**config.mk**
```make
export PLATFORM = ihp-sg13g2
export DESIGN_NAME = vending_machine_multi
export DESIGN_NICKNAME = d
export VERILOG_FILES = /design/src/rtl/vend_pkg.sv /design/src/rtl/vend_edge_det.sv /design/src/rtl/vending_machine_multi.sv
export SDC_FILE = /design/constraint.sdc
export NUM_CORES = 1
export LEC_CHECK = 0
export BUFFER_PORTS_ARGS = -buffer_cell sg13g2_buf_1
export CAP_MARGIN = 20
export CORE_ASPECT_RATIO = 0.5
export CORE_MARGIN = 30
export CORE_UTILIZATION = 66
export CTS_BUF_LIST = sg13g2_buf_8
export DETAILED_ROUTE_END_ITERATION = 12
export GPL_ROUTABILITY_DRIVEN = 0
export HOLD_SLACK_MARGIN = 0.15
export PLACE_DENSITY_LB_ADDON = 0.15
export RECOVER_POWER = 50
export SKIP_CTS_REPAIR_TIMING = 1
export SYNTH_ARGS = -nofsm -noshare
export SYNTH_HDL_FRONTEND = slang
export SYNTH_SLANG_ARGS = --single-unit
```
**constraint.sdc**
```tcl
create_clock -name clk -period 3 [get_ports clk]
set_input_delay 0.45 -clock clk [delete_from_list [all_inputs] [get_ports clk]]
set_output_delay 0.45 -clock clk [all_outputs]
set_load 0.01 [all_outputs]
```
**src/rtl/vend_pkg.sv**
```systemverilog
// Shared types and constants for the multi-product vending core.
// Holds the FSM state enum, coin values in 25-cent units and a one-hot decoder.
package vend_pkg;

    typedef enum logic [1:0] {
        IDLE,
        DISPENSE,
        REFUND
    } vend_state_e;

    localparam int COIN1_UNITS    = 1;
    localparam int COIN2_UNITS    = 4;
    localparam int CENTS_PER_UNIT = 25;

    // Index of the single set bit plus a flag saying the vector really was one-hot.
    typedef struct packed {
        logic       valid;
        logic [3:0] idx;
    } onehot_t;

    // Decode a select vector of up to 16 slots; zero or multiple bits give valid=0.
    function automatic onehot_t onehot_idx(input logic [15:0] vec);
        onehot_t r;
        r.valid = (vec != 16'd0) && ((vec & (vec - 16'd1)) == 16'd0);
        r.idx   = 4'd0;
        for (int i = 0; i < 16; i++) begin
            if (vec[i]) begin
                r.idx = 4'(i);
            end
        end
        return r;
    endfunction

endpackage

```
**src/rtl/vend_edge_det.sv**
```systemverilog
// Rising/falling edge detector: one previous-value register per input bit.
// Edges are combinational against the registered previous level.
module vend_edge_det #(
    parameter int WIDTH = 1
) (
    input  logic             clk,
    input  logic             rst_n,
    input  logic [WIDTH-1:0] sig,
    output logic [WIDTH-1:0] rise,
    output logic [WIDTH-1:0] fall
);

    logic [WIDTH-1:0] prev_reg;

    // Remember last cycle's level of every input.
    always_ff @(posedge clk or negedge rst_n) begin
        if (!rst_n) begin
            prev_reg <= '0;
        end else begin
            prev_reg <= sig;
        end
    end

    for (genvar gi = 0; gi < WIDTH; gi++) begin : g_bit
        assign rise[gi] = sig[gi] & ~prev_reg[gi];
        assign fall[gi] = ~sig[gi] & prev_reg[gi];
    end

endmodule

```
**src/rtl/vending_machine_multi.sv**
```systemverilog
// N-product vending core: credit in 25-cent units, per-slot price and stock,
// timed change refund and an IDLE/DISPENSE/REFUND FSM.
// Optional macro VEND_AUDIT_EN adds saturating sales_count / sales_units outputs.
module vending_machine_multi
    import vend_pkg::*;
#(
    parameter int                          NUM_PRODUCTS = 4,
    parameter int                          CREDIT_W     = 8,
    parameter int                          STOCK_W      = 4,
    parameter int                          STOCK_INIT   = 10,
    parameter logic [NUM_PRODUCTS*CREDIT_W-1:0] PRICES  = 32'h08_06_03_01
) (
    input  logic                    clk,
    input  logic                    rst_n,
    input  logic                    coin1,
    input  logic                    coin2,
    input  logic [NUM_PRODUCTS-1:0] select,
    input  logic                    buy,
    input  logic                    refund,
    input  logic [NUM_PRODUCTS-1:0] load,
    output logic [CREDIT_W+4:0]     money,
    output logic [NUM_PRODUCTS-1:0] products,
    output logic [NUM_PRODUCTS-1:0] outofstock,
    output logic                    change_pulse,
    output logic                    coin_reject,
    output logic                    vend_fail
`ifdef VEND_AUDIT_EN
    ,
    output logic [15:0]             sales_count,
    output logic [23:0]             sales_units
`endif
);

    vend_state_e             state_reg, state_next;
    logic [CREDIT_W-1:0]     credit_reg, credit_next;
    logic [NUM_PRODUCTS-1:0] products_reg, products_next;
    logic [NUM_PRODUCTS-1:0] outofstock_reg;
    logic                    change_reg, change_next;
    logic                    reject_reg, reject_next;
    logic                    fail_reg, fail_next;
    logic [NUM_PRODUCTS-1:0] dec_en, load_en;
    logic [NUM_PRODUCTS-1:0] stock_zero;
    logic                    vend_ok;

    logic [3:0] rise_vec, fall_vec;
    logic       coin1_rise, coin2_rise, buy_rise, buy_fall, refund_rise;
    logic       unused_fall;

    vend_edge_det #(.WIDTH(4)) u_edge (
        .clk  (clk),
        .rst_n(rst_n),
        .sig  ({refund, buy, coin2, coin1}),
        .rise (rise_vec),
        .fall (fall_vec)
    );

    assign coin1_rise  = rise_vec[0];
    assign coin2_rise  = rise_vec[1];
    assign buy_rise    = rise_vec[2];
    assign refund_rise = rise_vec[3];
    assign buy_fall    = fall_vec[2];
    assign unused_fall = ^{fall_vec[3], fall_vec[1:0]};

    // Per-slot stock counters: reload wins over a decrement, never wrap below zero.
    for (genvar gi = 0; gi < NUM_PRODUCTS; gi++) begin : g_slot
        logic [STOCK_W-1:0] stock_reg;

        always_ff @(posedge clk or negedge rst_n) begin
            if (!rst_n) begin
                stock_reg <= STOCK_W'(STOCK_INIT);
            end else if (load_en[gi]) begin
                stock_reg <= '1;
            end else if (dec_en[gi] && (stock_reg != '0)) begin
                stock_reg <= stock_reg - 1'b1;
            end
        end

        assign stock_zero[gi] = (stock_reg == '0);
    end

    onehot_t             sel_oh;
    logic [CREDIT_W-1:0] price_sel;
    logic                stock_ok;

    assign sel_oh = onehot_idx(16'(select));

    // Look up price and stock availability for the selected slot.
    always_comb begin
        price_sel = '0;
        stock_ok  = 1'b0;
        for (int i = 0; i < NUM_PRODUCTS; i++) begin
            if (sel_oh.idx == 4'(i)) begin
                price_sel = PRICES[i*CREDIT_W +: CREDIT_W];
                stock_ok  = ~stock_zero[i];
            end
        end
    end

    // Coin arithmetic shared by IDLE and DISPENSE; an extra bit catches overflow.
    logic [CREDIT_W:0]   coin1_sum, coin2_sum;
    logic                coin_event, coin_rej;
    logic [CREDIT_W-1:0] coin_credit;

    always_comb begin
        coin1_sum   = {1'b0, credit_reg} + (CREDIT_W+1)'(COIN1_UNITS);
        coin2_sum   = {1'b0, credit_reg} + (CREDIT_W+1)'(COIN2_UNITS);
        coin_event  = coin1_rise | coin2_rise;
        coin_rej    = 1'b0;
        coin_credit = credit_reg;
        if (coin1_rise) begin
            if (coin1_sum[CREDIT_W]) begin
                coin_rej = 1'b1;
            end else begin
                coin_credit = coin1_sum[CREDIT_W-1:0];
            end
            // A simultaneous 100c edge cannot be credited in the same cycle.
            if (coin2_rise) begin
                coin_rej = 1'b1;
            end
        end else if (coin2_rise) begin
            if (coin2_sum[CREDIT_W]) begin
                coin_rej = 1'b1;
            end else begin
                coin_credit = coin2_sum[CREDIT_W-1:0];
            end
        end
    end

    // Next-state and output decode; only the highest-priority event acts in IDLE.
    always_comb begin
        state_next    = state_reg;
        credit_next   = credit_reg;
        products_next = products_reg;
        change_next   = 1'b0;
        reject_next   = 1'b0;
        fail_next     = 1'b0;
        dec_en        = '0;
        load_en       = '0;
        vend_ok       = 1'b0;
        case (state_reg)
            IDLE: begin
                if (coin_event) begin
                    credit_next = coin_credit;
                    reject_next = coin_rej;
                end else if (buy_rise) begin
                    if (sel_oh.valid && (credit_reg >= price_sel) && stock_ok) begin
                        credit_next   = credit_reg - price_sel;
                        dec_en        = select;
                        products_next = select;
                        vend_ok       = 1'b1;
                        state_next    = DISPENSE;
                    end else begin
                        fail_next = 1'b1;
                    end
                end else if (refund_rise) begin
                    if (credit_reg != '0) begin
                        state_next = REFUND;
                    end
                end else begin
                    load_en = load;
                end
            end
            DISPENSE: begin
                if (coin_event) begin
                    credit_next = coin_credit;
                    reject_next = coin_rej;
                end
                if (buy_fall) begin
                    products_next = '0;
                    state_next    = IDLE;
                end
            end
            REFUND: begin
                reject_next = coin_event;
                if (credit_reg != '0) begin
                    change_next = 1'b1;
                    credit_next = credit_reg - 1'b1;
                end
                if (credit_reg <= CREDIT_W'(1)) begin
                    state_next = IDLE;
                end
            end
            default: begin
                state_next = IDLE;
            end
        endcase
    end

    // Core state, credit and registered pulse/flag outputs.
    always_ff @(posedge clk or negedge rst_n) begin
        if (!rst_n) begin
            state_reg      <= IDLE;
            credit_reg     <= '0;
            products_reg   <= '0;
            outofstock_reg <= '0;
            change_reg     <= 1'b0;
            reject_reg     <= 1'b0;
            fail_reg       <= 1'b0;
        end else begin
            state_reg      <= state_next;
            credit_reg     <= credit_next;
            products_reg   <= products_next;
            outofstock_reg <= stock_zero;
            change_reg     <= change_next;
            reject_reg     <= reject_next;
            fail_reg       <= fail_next;
        end
    end

    assign money        = (CREDIT_W+5)'(credit_reg) * (CREDIT_W+5)'(CENTS_PER_UNIT);
    assign products     = products_reg;
    assign outofstock   = outofstock_reg;
    assign change_pulse = change_reg;
    assign coin_reject  = reject_reg;
    assign vend_fail    = fail_reg;

`ifdef VEND_AUDIT_EN
    logic [15:0] sales_count_reg;
    logic [23:0] sales_units_reg;
    logic [24:0] units_sum;

    assign units_sum = {1'b0, sales_units_reg} + 25'(price_sel);

    // Saturating audit counters, stepped once per successful vend.
    always_ff @(posedge clk or negedge rst_n) begin
        if (!rst_n) begin
            sales_count_reg <= '0;
            sales_units_reg <= '0;
        end else if (vend_ok) begin
            if (sales_count_reg != '1) begin
                sales_count_reg <= sales_count_reg + 16'd1;
            end
            sales_units_reg <= units_sum[24] ? '1 : units_sum[23:0];
        end
    end

    assign sales_count = sales_count_reg;
    assign sales_units = sales_units_reg;
`else
    logic unused_audit;
    assign unused_audit = vend_ok;
`endif

endmodule
```
### Yosys cells after proc, flatten, opt, wreduce, memory -nomap -nowiden

Index checks and enable logic that the tools add are counted.

* register bits after elaboration: 41
* input bits: 14
* output and inout bits: 24
* word-level logic and storage cells: 150

* $add $sub $neg: 9
* multipliers: 1
* magnitude comparators: 2
* eq/ne operators: 17
* multiplexer cells: 63
* bitwise logic cells: 16
* reductions and logical operators: 30

Operator list (number)
* $mux W8: 12
* $mux W4: 22
* $pmux W8 S3: 1
* $logic_not A4 Y1: 5
* $reduce_bool A4 Y1: 5
* $mux W1: 18
* $and A4 B16 Y16: 1
* $logic_not A16 Y1: 1
* $sub A4 B1 Y4 const B: 4
* $ne A3 B3 Y1 const B: 5
* $mux W2: 7
* $ne A2 B2 Y1 const B: 7
* $mul A8 B5 Y13 const B: 1
* $reduce_and A5 Y1: 2
* $reduce_bool A2 Y1: 5
* $add A8 B1 Y9 const B: 1
* $add A8 B3 Y9 const B: 1
* $not A1 Y1: 9
* $eq A4 B2 Y1 const B: 2
* $ge A8 B8 Y1: 1
* $le A8 B1 Y1 const B: 1
* $pmux W4 S2: 1
* $reduce_bool A8 Y1: 1
* $sub A8 B1 Y8 const B: 1
* 14 further kinds: 24

### Depth between registers and ports, before layout

Gate-level depths: netlist (run 1).

* depth after elaboration: 18
* depth in mapped cells: 12
* mapped depth without buffers: 8

### By module

A second synthesis (run 1) with hierarchy kept.

* cells, all modules: 431
* area, all modules: 6017.7 um2

Modules (own cells, without submodules)
* vending_machine_multi: instances 1, cells each 419, area an instance 5749.2 um2, sequential area each 1812.6 um2
* vend_edge_det: instances 1, cells each 12, area an instance 268.5 um2, sequential area each 196.0 um2

### Worst setup path after synthesis (run 1)

Ideal clock, no wire load.

* path type: register to output
* from: register credit_reg[1]
* to: output port money[10]
* data arrival time: 1.365 ns
* required time: 2.550 ns
* path slack: 1.185 ns
* stages on the path, launching flop included: 11
* buffers on the path: 2
* cell sequence: dfrbpq_1 -> buf_8 -> nor2b_2 -> mux2_2 -> xnor2_1 -> a221oi_1 -> o21ai_1 -> buf_4 -> o21ai_1 -> xnor2_1 -> xnor2_1

* word-level cells in the longest chain between the ends: 1

RTL lines
* start, declared: RTL line vending_machine_multi.sv:35 `logic [CREDIT_W-1:0] credit_reg, credit_next;`
* start signal, assigned: RTL line vending_machine_multi.sv:201 `credit_reg <= credit_next;`
* $mul A8 B5 Y13: RTL line vending_machine_multi.sv:210 `assign money = (CREDIT_W+5)'(credit_reg) * (CREDIT_W+5)'(CENTS_PER_UNIT);`
* end, declared: RTL line vending_machine_multi.sv:21 `output logic [CREDIT_W+4:0] money,`

No other way between the ends.

### Worst setup path after layout (run 1)

Ends and elaborated chain as after synthesis.

==> reports/qor.yml, run 1 <==
h-tree-depth: 3
setup_violations: 0
p_leak_nw: 177
synth_cells: 420
drive_gt1_share_pct: 3.83
cts_max_path_buffers: 2
drv_fanout: 0
grt_overflow_total: 0
drtIter0Drc: 204
fin_setup_tns_ns: 0
ant_nets: 0
synthesis.area_um2: 5720
finalInstanceArea_um2: 6030
hp-class: "reg2reg"
relSlewSlack_pct: 83.4
ys_types: 35
p_per_area_nw_per_um2: 442
pwr-share-seq_pct: 35.3
die_area_um2: 24100
clockRootBuffer: "buf_8"
vias: 2994
vdd_drop_max_v: 0.00550
fin_crit_ns: 2.48
hold_violations: 0
power_mw: 2.66
worst_pin_slew_ns: 0.416
yosysSeqAreaShare_pct: 35.1
crit_path_end_kind: "primary output"
combPwrFrac_pct: 50.6
p_int_mw: 1.64
finalWirelength_um: 10900
yosys_warnings: 1
std_cell_rows: 17
slew_viol_final: 0
drc: 0
area_growth_pct: 5.29
path_class: "reg2out"
critPathLaunchType: "register"
numPortBuffers: 37
avgViaCountPerCell: 6.37
grt_pass1_vias: 2967
path_clk_slew_ns: 0.03
synth.avg_cell_area_um2: 13.6
fin_skew_ns: 0.00380
postPlaceCellArea_um2: 5780
clkPwrFrac_pct: 14.1
cap_viol_max_count: 0
die_h_um: 126
antenna_found_initial: 0
cts_sinks: 41
first_pass_iters: 4
cp.required_ns: 2.55
nNetsFinal: 479
hpwl_um: 8780
n_tap_cell: 0
synth_flop_cell: "dfrbpq_1"
power.switching_mw: 1.03
rsz0062_at_grt: "false"
swShare_pct: 38.6
clkLatencyLatePin_ns: 0.17
start_util_pct: 68.0
grt_pass1_wl_um: 17500
io_pins: 38
coreArea_um2: 8420
synth_seq_cells: 41
cts_made_buffers: 9
grtUsageTotal_pct: 6.04
largest_reg_flops: 16
fmax_ghz: 0.403
fin_crit_sh_pct: 82.7
die_w_um: 192
grt_max_degree: 9
fillers: 435
wire_per_inst_um: 23.2
worstPathMaxFanout: 8
synth_fp_nets: 434
worstPathArrival_ns: 2.03
outcome: "finished, final reports clean"
cts_tree: "done"
diodes: 0
## path summary, 6_finish.rpt
kind                                         from  slack [ns]                endpoint  cells past startpoint
hold reg to reg            g_slot[1].stock_reg[0]        0.28           outofstock[1]                      1
max in group asynchronous                   rst_n        1.71           credit_reg[3]                      4
hold / removal             g_slot[1].stock_reg[0]        0.28           outofstock[1]                      1
min in group asynchronous                   rst_n        0.58  g_slot[2].stock_reg[1]                      1
setup / recovery                    credit_reg[1]        0.52               money[10]                     10
setup reg to reg                    credit_reg[2]        0.95  g_slot[3].stock_reg[1]                     10
## layout by cell type (no fill, tap or decap), types with 2 or more instances in the layout
cell	instances
nor2b_1	11
nand2_1	36
xnor2_1	17
nand3b_1	3
nor2b_2	3
buf_8	9
nand4_1	6
or3_1	3
a221oi_1	7
o21ai_1	46
xor2_1	9
and3_1	2
a22oi_1	18
buf_1	72
a21oi_1	39
dfrbpq_1	41
nor3_1	11
a21o_1	12
or2_1	4
nand3_1	17
nand2b_1	11
inv_1	30
mux2_1	2
and2_1	20
nor2_1	33
## worst max-delay path: stages (launching register included)
cell,delay [ns]
dfrbpq_1,0.23
buf_1,0.19
nor2b_2,0.17
mux2_2,0.13
xnor2_1,0.19
a221oi_1,0.17
o21ai_1,0.31
o21ai_1,0.14
xnor2_1,0.12
xnor2_1,0.11
buf_1,0.10
## cell type report
class                   instances  area (um2)  share of cell area, %
clock inverters                 7        38.1                  0.632
inverters                      24         132                   2.20
multi-input cells             317        3110                   51.7
flip-flops and latches         41        2010                   33.3
clock buffers                   9         212                   3.52
repair buffers                 72         523                   8.67
## logic make-up after synthesis
logic type	after synthesis	synth area share, %
DFF	41	35.1
buffers and inverters	62	10.5
muxes	3	0.983
xor gates and xnor gates	26	6.59
and+or+nand+nor	165	25.2
AOI/OAI and AO/OA	123	21.6
## through the flow
stage                     std cells  setup slack, ns  hold WS [ns]  util [%]
final                           470            0.520         0.284      71.6
after detailed placement        454            0.700         0.275      68.6
after floorplan                 420             1.19         0.248         -
after global routing            470            0.336         0.295      71.6
after CTS                       470            0.513         0.284      71.6
after global placement          454            0.745         0.273      68.6
## metal layers
layer | track usage (%) | up-vias | routed length (um)
Metal5 | 0 | - | 0
Metal4 | 0 | 0 | 444
Metal3 | 9.72 | 94 | 4920
Metal2 | 15.0 | 1344 | 5550
Metal1 | - | 1556 | -
## cells in the mapped netlist (all sizes together) (12+ instances only)
cell type / n / area [um2]
nand2b: 12 / 114
a22oi: 18 / 195
nor2: 34 / 250
inv: 24 / 132
nand2: 36 / 261
nor2b: 14 / 138
o21ai: 46 / 417
buf: 38 / 470
a21o: 12 / 152
nor3: 12 / 116
xnor2: 17 / 247
dfrbpq: 41 / 2010
a21oi: 40 / 368
nand3: 17 / 154
and2: 20 / 181
## power by group through the flow
stage               clock network, mW  logic [mW]  registers [mW]
finish                          0.374        1.35           0.941
global route                    0.402        1.50           0.951
CTS                             0.380        1.36           0.941
detailed placement                  0        1.35           0.947
global placement                    0        1.32           0.944
floorplan                           0        1.14           0.916
(Power assumes the default switching activity.)
==> inputs of run 2 (changes only) <==
Settings changed: ABC_AREA set to 1, CORE_UTILIZATION 66 to 55.
Clock period 3 ns to 2.25 ns, I/O delays scaled along.
==> reports/qor.yml, run 2 <==
outcome: "finished, final reports clean"
synthSimpleGateAreaFrac_pct: 30.8  # +5.6 points
fmax_ghz: 0.481
yosys_warnings: 1  # unchanged
grtUsageTotal_pct: 5.55  # -0.49 points
synth_most_common_cell: "nand2_1"
die_area_um2: 26700  # +11%
die_h_um: 131  # +4.5%
synth_cells: 436  # +3.8%
first_pass_iters: 5  # +1
final_cell_mix: "nand2_1, inv_1, buf_1, nor2_1, o21ai_1"
clkLatencyLatePin_ns: 0.17  # about the same
metal4_length_um: 384  # -14%
synth_comb_area_leader: "simple AND/OR/NAND/NOR gates"
fin_skew_ns: 0.00310  # -0.000706 ns
grt_pass1_wl_um: 17700  # +0.78%
wire_per_inst_um: 22.3  # -4.0%
fillers: 559  # +29%
drv_fanout: 0  # unchanged
grt_pass1_vias: 2957  # -0.34%
synth_top_cell_by_area: "dfrbpq_1"
drive_gt1_share_pct: 11.7  # +7.8 points
stdcell_count: 497  # +5.7%
h-tree-depth: 3  # unchanged
path_class: "reg2out"
largest_reg_flops: 16  # unchanged
io_pins: 38  # unchanged
vdd_drop_max_v: 0.00766  # +39%
synthMuxAreaShare_pct: 0  # -0.98 points
coreArea_um2: 9700  # +15%
drtIter0Drc: 161  # -21%
slew_viol_final: 0  # unchanged
fin_setup_tns_ns: 0  # unchanged
cts_max_path_buffers: 2  # unchanged
clockRootBuffer: "buf_8"
worstPathArrival_ns: 1.74  # -0.29 ns
crit_slowest_cell: "dfrbpq_2"
cpPeakStageDelay_ns: 0.23  # -0.08 ns
drc: 0  # unchanged
cts_made_buffers: 9  # unchanged
setup_violations: 0  # unchanged
crit_path_end_kind: "primary output"
synthesis.area_um2: 5620  # -1.8%
antenna_found_initial: 0  # unchanged
critPathLaunchType: "register"
synthTopCellsByArea: "dfrbpq_1, nand2_1, o21ai_1"
hpwl_um: 9020  # +2.7%
cp_cell_sequence: "buf_1 > nor2_2 > nand2b_2 > xnor2_1 > nor2_2 > a21oi_2 > o21ai_1 > nand2_1 > nand2_2 > nand2_2 > nand2_2 > nand2_1 > nand2_2 > nand2_2 > nand2_1 > nand2_1 > nand2_1 > buf_1"
avgViaCountPerCell: 5.92  # -7.1%
dp_cells: 473  # +4.2%
path_buf_inv: 2  # unchanged
area_growth_pct: 8.43
grt_overflow_total: 0  # unchanged
synth_fp_nets: 450  # +3.7%
hold_violations: 0  # unchanged
start_util_pct: 57.9  # -10 points
cap_viol_max_count: 0  # unchanged
n_tap_cell: 0  # unchanged
path_clk_slew_ns: 0.03  # about the same
grt_max_degree: 9  # unchanged
cp_top_family: "simple AND/OR/NAND/NOR gates"
synth.avg_cell_area_um2: 12.9  # -5.4%
highest_layer: "Metal5"
synth_seq_cells: 41  # unchanged
worstPathMaxFanout: 7  # -1
synth_compound_area_share_pct: 16.0  # -5.6 points
finalWirelength_um: 11100  # +1.5%
yosysSeqAreaShare_pct: 35.7  # +0.65 points
multi_input_area_um2: 2990  # -3.8%
fin_crit_ns: 2.08
std_cell_rows: 18  # +1
worst_pin_slew_ns: 0.376  # -0.0393 ns
numPortBuffers: 37  # unchanged
ys_types: 33  # -5.7%
cts_sinks: 41  # unchanged
final_common_cell: "nand2_1"
ant_nets: 0  # unchanged
p_per_area_nw_per_um2: 619  # +40%
synth_common_cells: "nand2_1, inv_1, nor2_1, o21ai_1, dfrbpq_1"
cp.required_ns: 1.91  # -0.64 ns
synth-xor-area-share_pct: 6.20  # -0.39 points
synth_top_area_share_pct: 35.7  # +0.65 points
metal2_length_um: 5650  # +1.8%
dr_wl_metal3_um: 5040  # +2.4%
p_leak_nw: 250  # +41%
cts_tree: "done"
regArea_um2: 2010  # +0.27%
hp-class: "in2reg"
relSlewSlack_pct: 85.0  # +1.6 points
nNetsFinal: 506  # +5.6%
diodes: 0  # unchanged
fin_crit_sh_pct: 92.4
vias: 2942  # -1.7%
die_w_um: 203  # +5.9%
synth_flop_cell: "dfrbpq_1"
## run 2: cell count changes after synthesis, moves of 7 or more
cell     change
a21oi_1      -8
nand3_1      +7
inv_1       +29
nor2_1      +16
a21o_1       -8
and2_1      -16
buf_1       -13
a22oi_1     -15
nand2_2     +15
nand2_1     +26
## run 2: layer usage
| metal | up-vias | global-route usage, % |
|---|---|---|
| Metal3 | 87 | 9.46 |
| Metal1 | 1560 | - |
| Metal2 | 1293 | 13.1 |
| Metal4 | 2 | 0.0654 |
| Metal5 | - | 0 |
## run 2: power by group
part	internal [mW]	switching, mW
Sequential	1.23	0.0995
Clock	0.303	0.202
Combinational	0.764	1.18
Total	2.29	1.48
## run 2: path summary, 6_finish.rpt
| path | endpoint | cells after the start | start | slack [ns] |
|---|---|---|---|---|
| min in group asynchronous | g_slot[3].stock_reg[0] | 1 | rst_n | 0.46 |
| hold reg to reg | outofstock[0] | 1 | g_slot[0].stock_reg[2] | 0.28 |
| hold / removal | u_edge.prev_reg[3] | 1 | refund | 0.26 |
| setup reg to reg | g_slot[0].stock_reg[3] | 16 | credit_reg[0] | 0.47 |
| max in group asynchronous | state_reg[0] | 3 | rst_n | 1.23 |
| setup / recovery | money[11] | 18 | credit_reg[1] | 0.17 |
## run 2: stage by stage
| step | util, % | hold WS (ns) | power (mW) | cell area, um2 | setup slack, ns |
|---|---|---|---|---|---|
| after floorplan | - | 0.243 | 2.83 | 5620 | 0.499 |
| after global placement | 59.4 | 0.270 | 3.21 | 5760 | 0.231 |
| after detailed placement | 59.4 | 0.267 | 3.24 | 5760 | 0.181 |
| after CTS | 62.0 | 0.246 | 3.76 | 6010 | -0.0216 |
| after global routing | 62.8 | 0.248 | 4.05 | 6090 | -0.0147 |
| final | 62.8 | 0.256 | 3.77 | 6090 | 0.171 |
## run 2: cell families after synthesis
group / count (synthesis)
and+or+nand+nor: 202
xor gates and xnor gates: 24
DFF: 41
AOI/OAI and AO/OA: 91
buffers and inverters: 78
## run 2: cell type report
type | instances | area share (%)
inverters | 62 | 6.13
multi-input cells | 317 | 49.1
clock buffers | 9 | 3.48
clock inverters | 7 | 0.625
flip-flops and latches | 41 | 33.1
repair buffers | 61 | 7.56
==> inputs of run 3 (changes only) <==
Settings changed: MAX_ROUTING_LAYER set to Metal4, SKIP_CTS_REPAIR_TIMING 1 to not set.
Clock period 2.25 ns to 1.7 ns, I/O delays scaled along.
==> reports/qor.yml, run 3 (synthesis gave the netlist of run 2 again) <==
cp_cell_sequence: "nand2_2 > inv_4 > nor2_2 > o21ai_1 > nand2_1 > nand2_2 > a21oi_2 > o21ai_1 > nand2_2 > nand2_2 > nand2_2 > nand2_2 > nand2_2 > nand2_2 > buf_1 > xor2_1 > buf_2"
r2r_slack_ns: 0.04  # -0.43 ns
crit_slowest_cell: "dfrbpq_2"
fin_crit_sh_pct: 114
drv_fanout: 0  # unchanged
path_buf_inv: 3  # +1
setup_violations: 6  # +6
failed_checks: "negative setup slack"
wire_per_inst_um: 21.2  # -4.9%
clkLatencyLatePin_ns: 0.18  # about the same
cp.required_ns: 1.44  # -0.47 ns
vias: 3242  # +10%
die_w_um: 203  # unchanged
hold_end: "u_edge.prev_reg[0]"
hp-class: "in2reg"
dp_slack_ns: -0.110  # -0.291 ns
fmax_ghz: 0.515
worstPathMaxFanout: 6  # -1
p_per_area_nw_per_um2: 829  # +34%
fin_setup_tns_ns: -0.977  # -0.977 ns
worstPathArrival_ns: 1.69  # -0.05 ns
setup_ws_ns: -0.243  # -0.414 ns
grt_pass1_vias: 3244  # +9.7%
regArea_um2: 2010  # unchanged
diodes: 0  # unchanged
drive_gt1_share_pct: 16.6  # +5.0 points
io_pins: 38  # unchanged
cts_sinks: 41  # unchanged
r2r_end: "credit_reg[7]"
drtIter0Drc: 192  # +19%
dr_wl_metal3_um: 5030  # -0.14%
cts_max_path_buffers: 2  # unchanged
hp-start: "coin1"
cpPeakStageDelay_ns: 0.23  # about the same
cts_tree: "done"
largest_reg_flops: 16  # unchanged
h-tree-depth: 3  # unchanged
nNetsFinal: 580  # +15%
drc: 0  # unchanged
ctsHoldBuffers: 0
clockRootBuffer: "buf_8"
multi_input_area_um2: 3070  # +2.5%
crit_path_end_kind: "primary output"
fin_crit_ns: 1.94
cp_top_family: "simple AND/OR/NAND/NOR gates"
crit_top_cell: "nand2_2"
outcome: "finished with violations"
n_tap_cell: 0  # unchanged
critPathLaunchType: "register"
fillers: 516  # -7.7%
start_util_pct: 57.9  # unchanged
die_h_um: 131  # unchanged
grt_pass1_wl_um: 19400  # +9.6%
rsz0062_at_grt: "true"
coreArea_um2: 9700  # unchanged
avgViaCountPerCell: 5.68  # -4.1%
grt_overflow_total: 0  # unchanged
r2r_start: "credit_reg[1]"
antenna_found_initial: 0  # unchanged
p_leak_nw: 215  # -14%
min_path_cells: 1  # unchanged
grt_max_degree: 9  # unchanged
metal4_length_um: 580  # +51%
worst_pin_slew_ns: 0.323  # -0.0538 ns
grtUsageTotal_pct: 8.28  # +2.7 points
path_class: "reg2out"
fin_skew_ns: 0.00404  # +0.000946 ns
metal2_length_um: 6490  # +15%
relSlewSlack_pct: 87.1  # +2.1 points
cap_viol_max_count: 0  # unchanged
final_common_cell: "buf_1"
numPortBuffers: 37  # unchanged
ant_nets: 0  # unchanged
reg2reg_depth: 16  # unchanged
die_area_um2: 26700  # unchanged
slew_viol_final: 0  # unchanged
path_clk_slew_ns: 0.03  # about the same
hold_violations: 0  # unchanged
std_cell_rows: 18  # unchanged
first_pass_iters: 4  # -1
vdd_drop_max_v: 0.0159  # +110%
finalWirelength_um: 12100  # +9.3%
cts_made_buffers: 9  # unchanged
area_growth_pct: 21.0
hpwl_um: 9730  # +7.9%
final_cell_mix: "buf_1, inv_1, nand2_1, nor2_1, o21ai_1"
## run 3: cell types whose count changed in the layout (fill, tap and decap cells not counted), sizes merged
cell,change
buf,+74
## run 3: through the flow
| stage | power, mW | utilization, % | hold WS (ns) | cells | area, um2 |
|---|---|---|---|---|---|
| after floorplan | 3.74 | - | 0.243 | 436 | 5620 |
| after global placement | 4.49 | 64.1 | 0.273 | 534 | 6220 |
| after detailed placement | 4.59 | 64.1 | 0.274 | 534 | 6220 |
| after CTS | 5.50 | 68.4 | 0.168 | 566 | 6630 |
| after global routing | 6.03 | 70.1 | 0.166 | 571 | 6800 |
| final | 5.63 | 70.1 | 0.172 | 571 | 6800 |
## run 3: timing repair
item / 4_1_cts / 5_1_grt
endpoints found under the setup margin: 12 / 28
gates resized for setup: 17 / 27
pin swaps: 7 / 18
hold endpoints to repair: 0 / 0
setup buffers: 17 / 18
## run 3: how the worst max path moves through the flow
stage,startpoint,to,slack (ns),depth (start not counted)
after detailed placement,credit_reg[1],money[11],-0.11,19
final,credit_reg[1],money[10],-0.24,17
after global routing,credit_reg[1],money[10],-0.38,17
after floorplan,credit_reg[0],money[12],0.03,15
after global placement,credit_reg[1],money[11],-0.01,19
after CTS,credit_reg[1],money[12],-0.20,17
## run 3: worst register-to-register path: cells and delay by family, from the launching register on
| family | cells | stage delay, ns |
|---|---|---|
| compound gates | 2 | 0.13 |
| buf+inv | 2 | 0.23 |
| simple gates | 11 | 0.83 |
| flops | 1 | 0.22 |
| xor+xnor | 1 | 0.12 |
## run 3: layer usage
| metal | global-route usage (%) | share of wire [%] | up-vias |
|---|---|---|---|
| Metal2 | 15.4 | 54 | 1434 |
| Metal4 | 0.0163 | 4.8 | 0 |
| Metal1 | - | - | 1709 |
| Metal3 | 9.20 | 42 | 99 |
| Metal5 | - | 0 | - |
## run 3: area by class of cell
cell class	instances	share of cell area, %
multi-input cells	317	45.1
clock inverters	7	0.561
flip-flops and latches	41	29.6
repair buffers	135	16.0
clock buffers	9	3.12
inverters	62	5.50
## run 3: where the power goes
| group | switching [mW] | internal [mW] | total (mW) |
|---|---|---|---|
| combinational | 1.75 | 1.43 | 3.18 |
| sequential | 0.156 | 1.62 | 1.78 |
| clock | 0.270 | 0.401 | 0.671 |
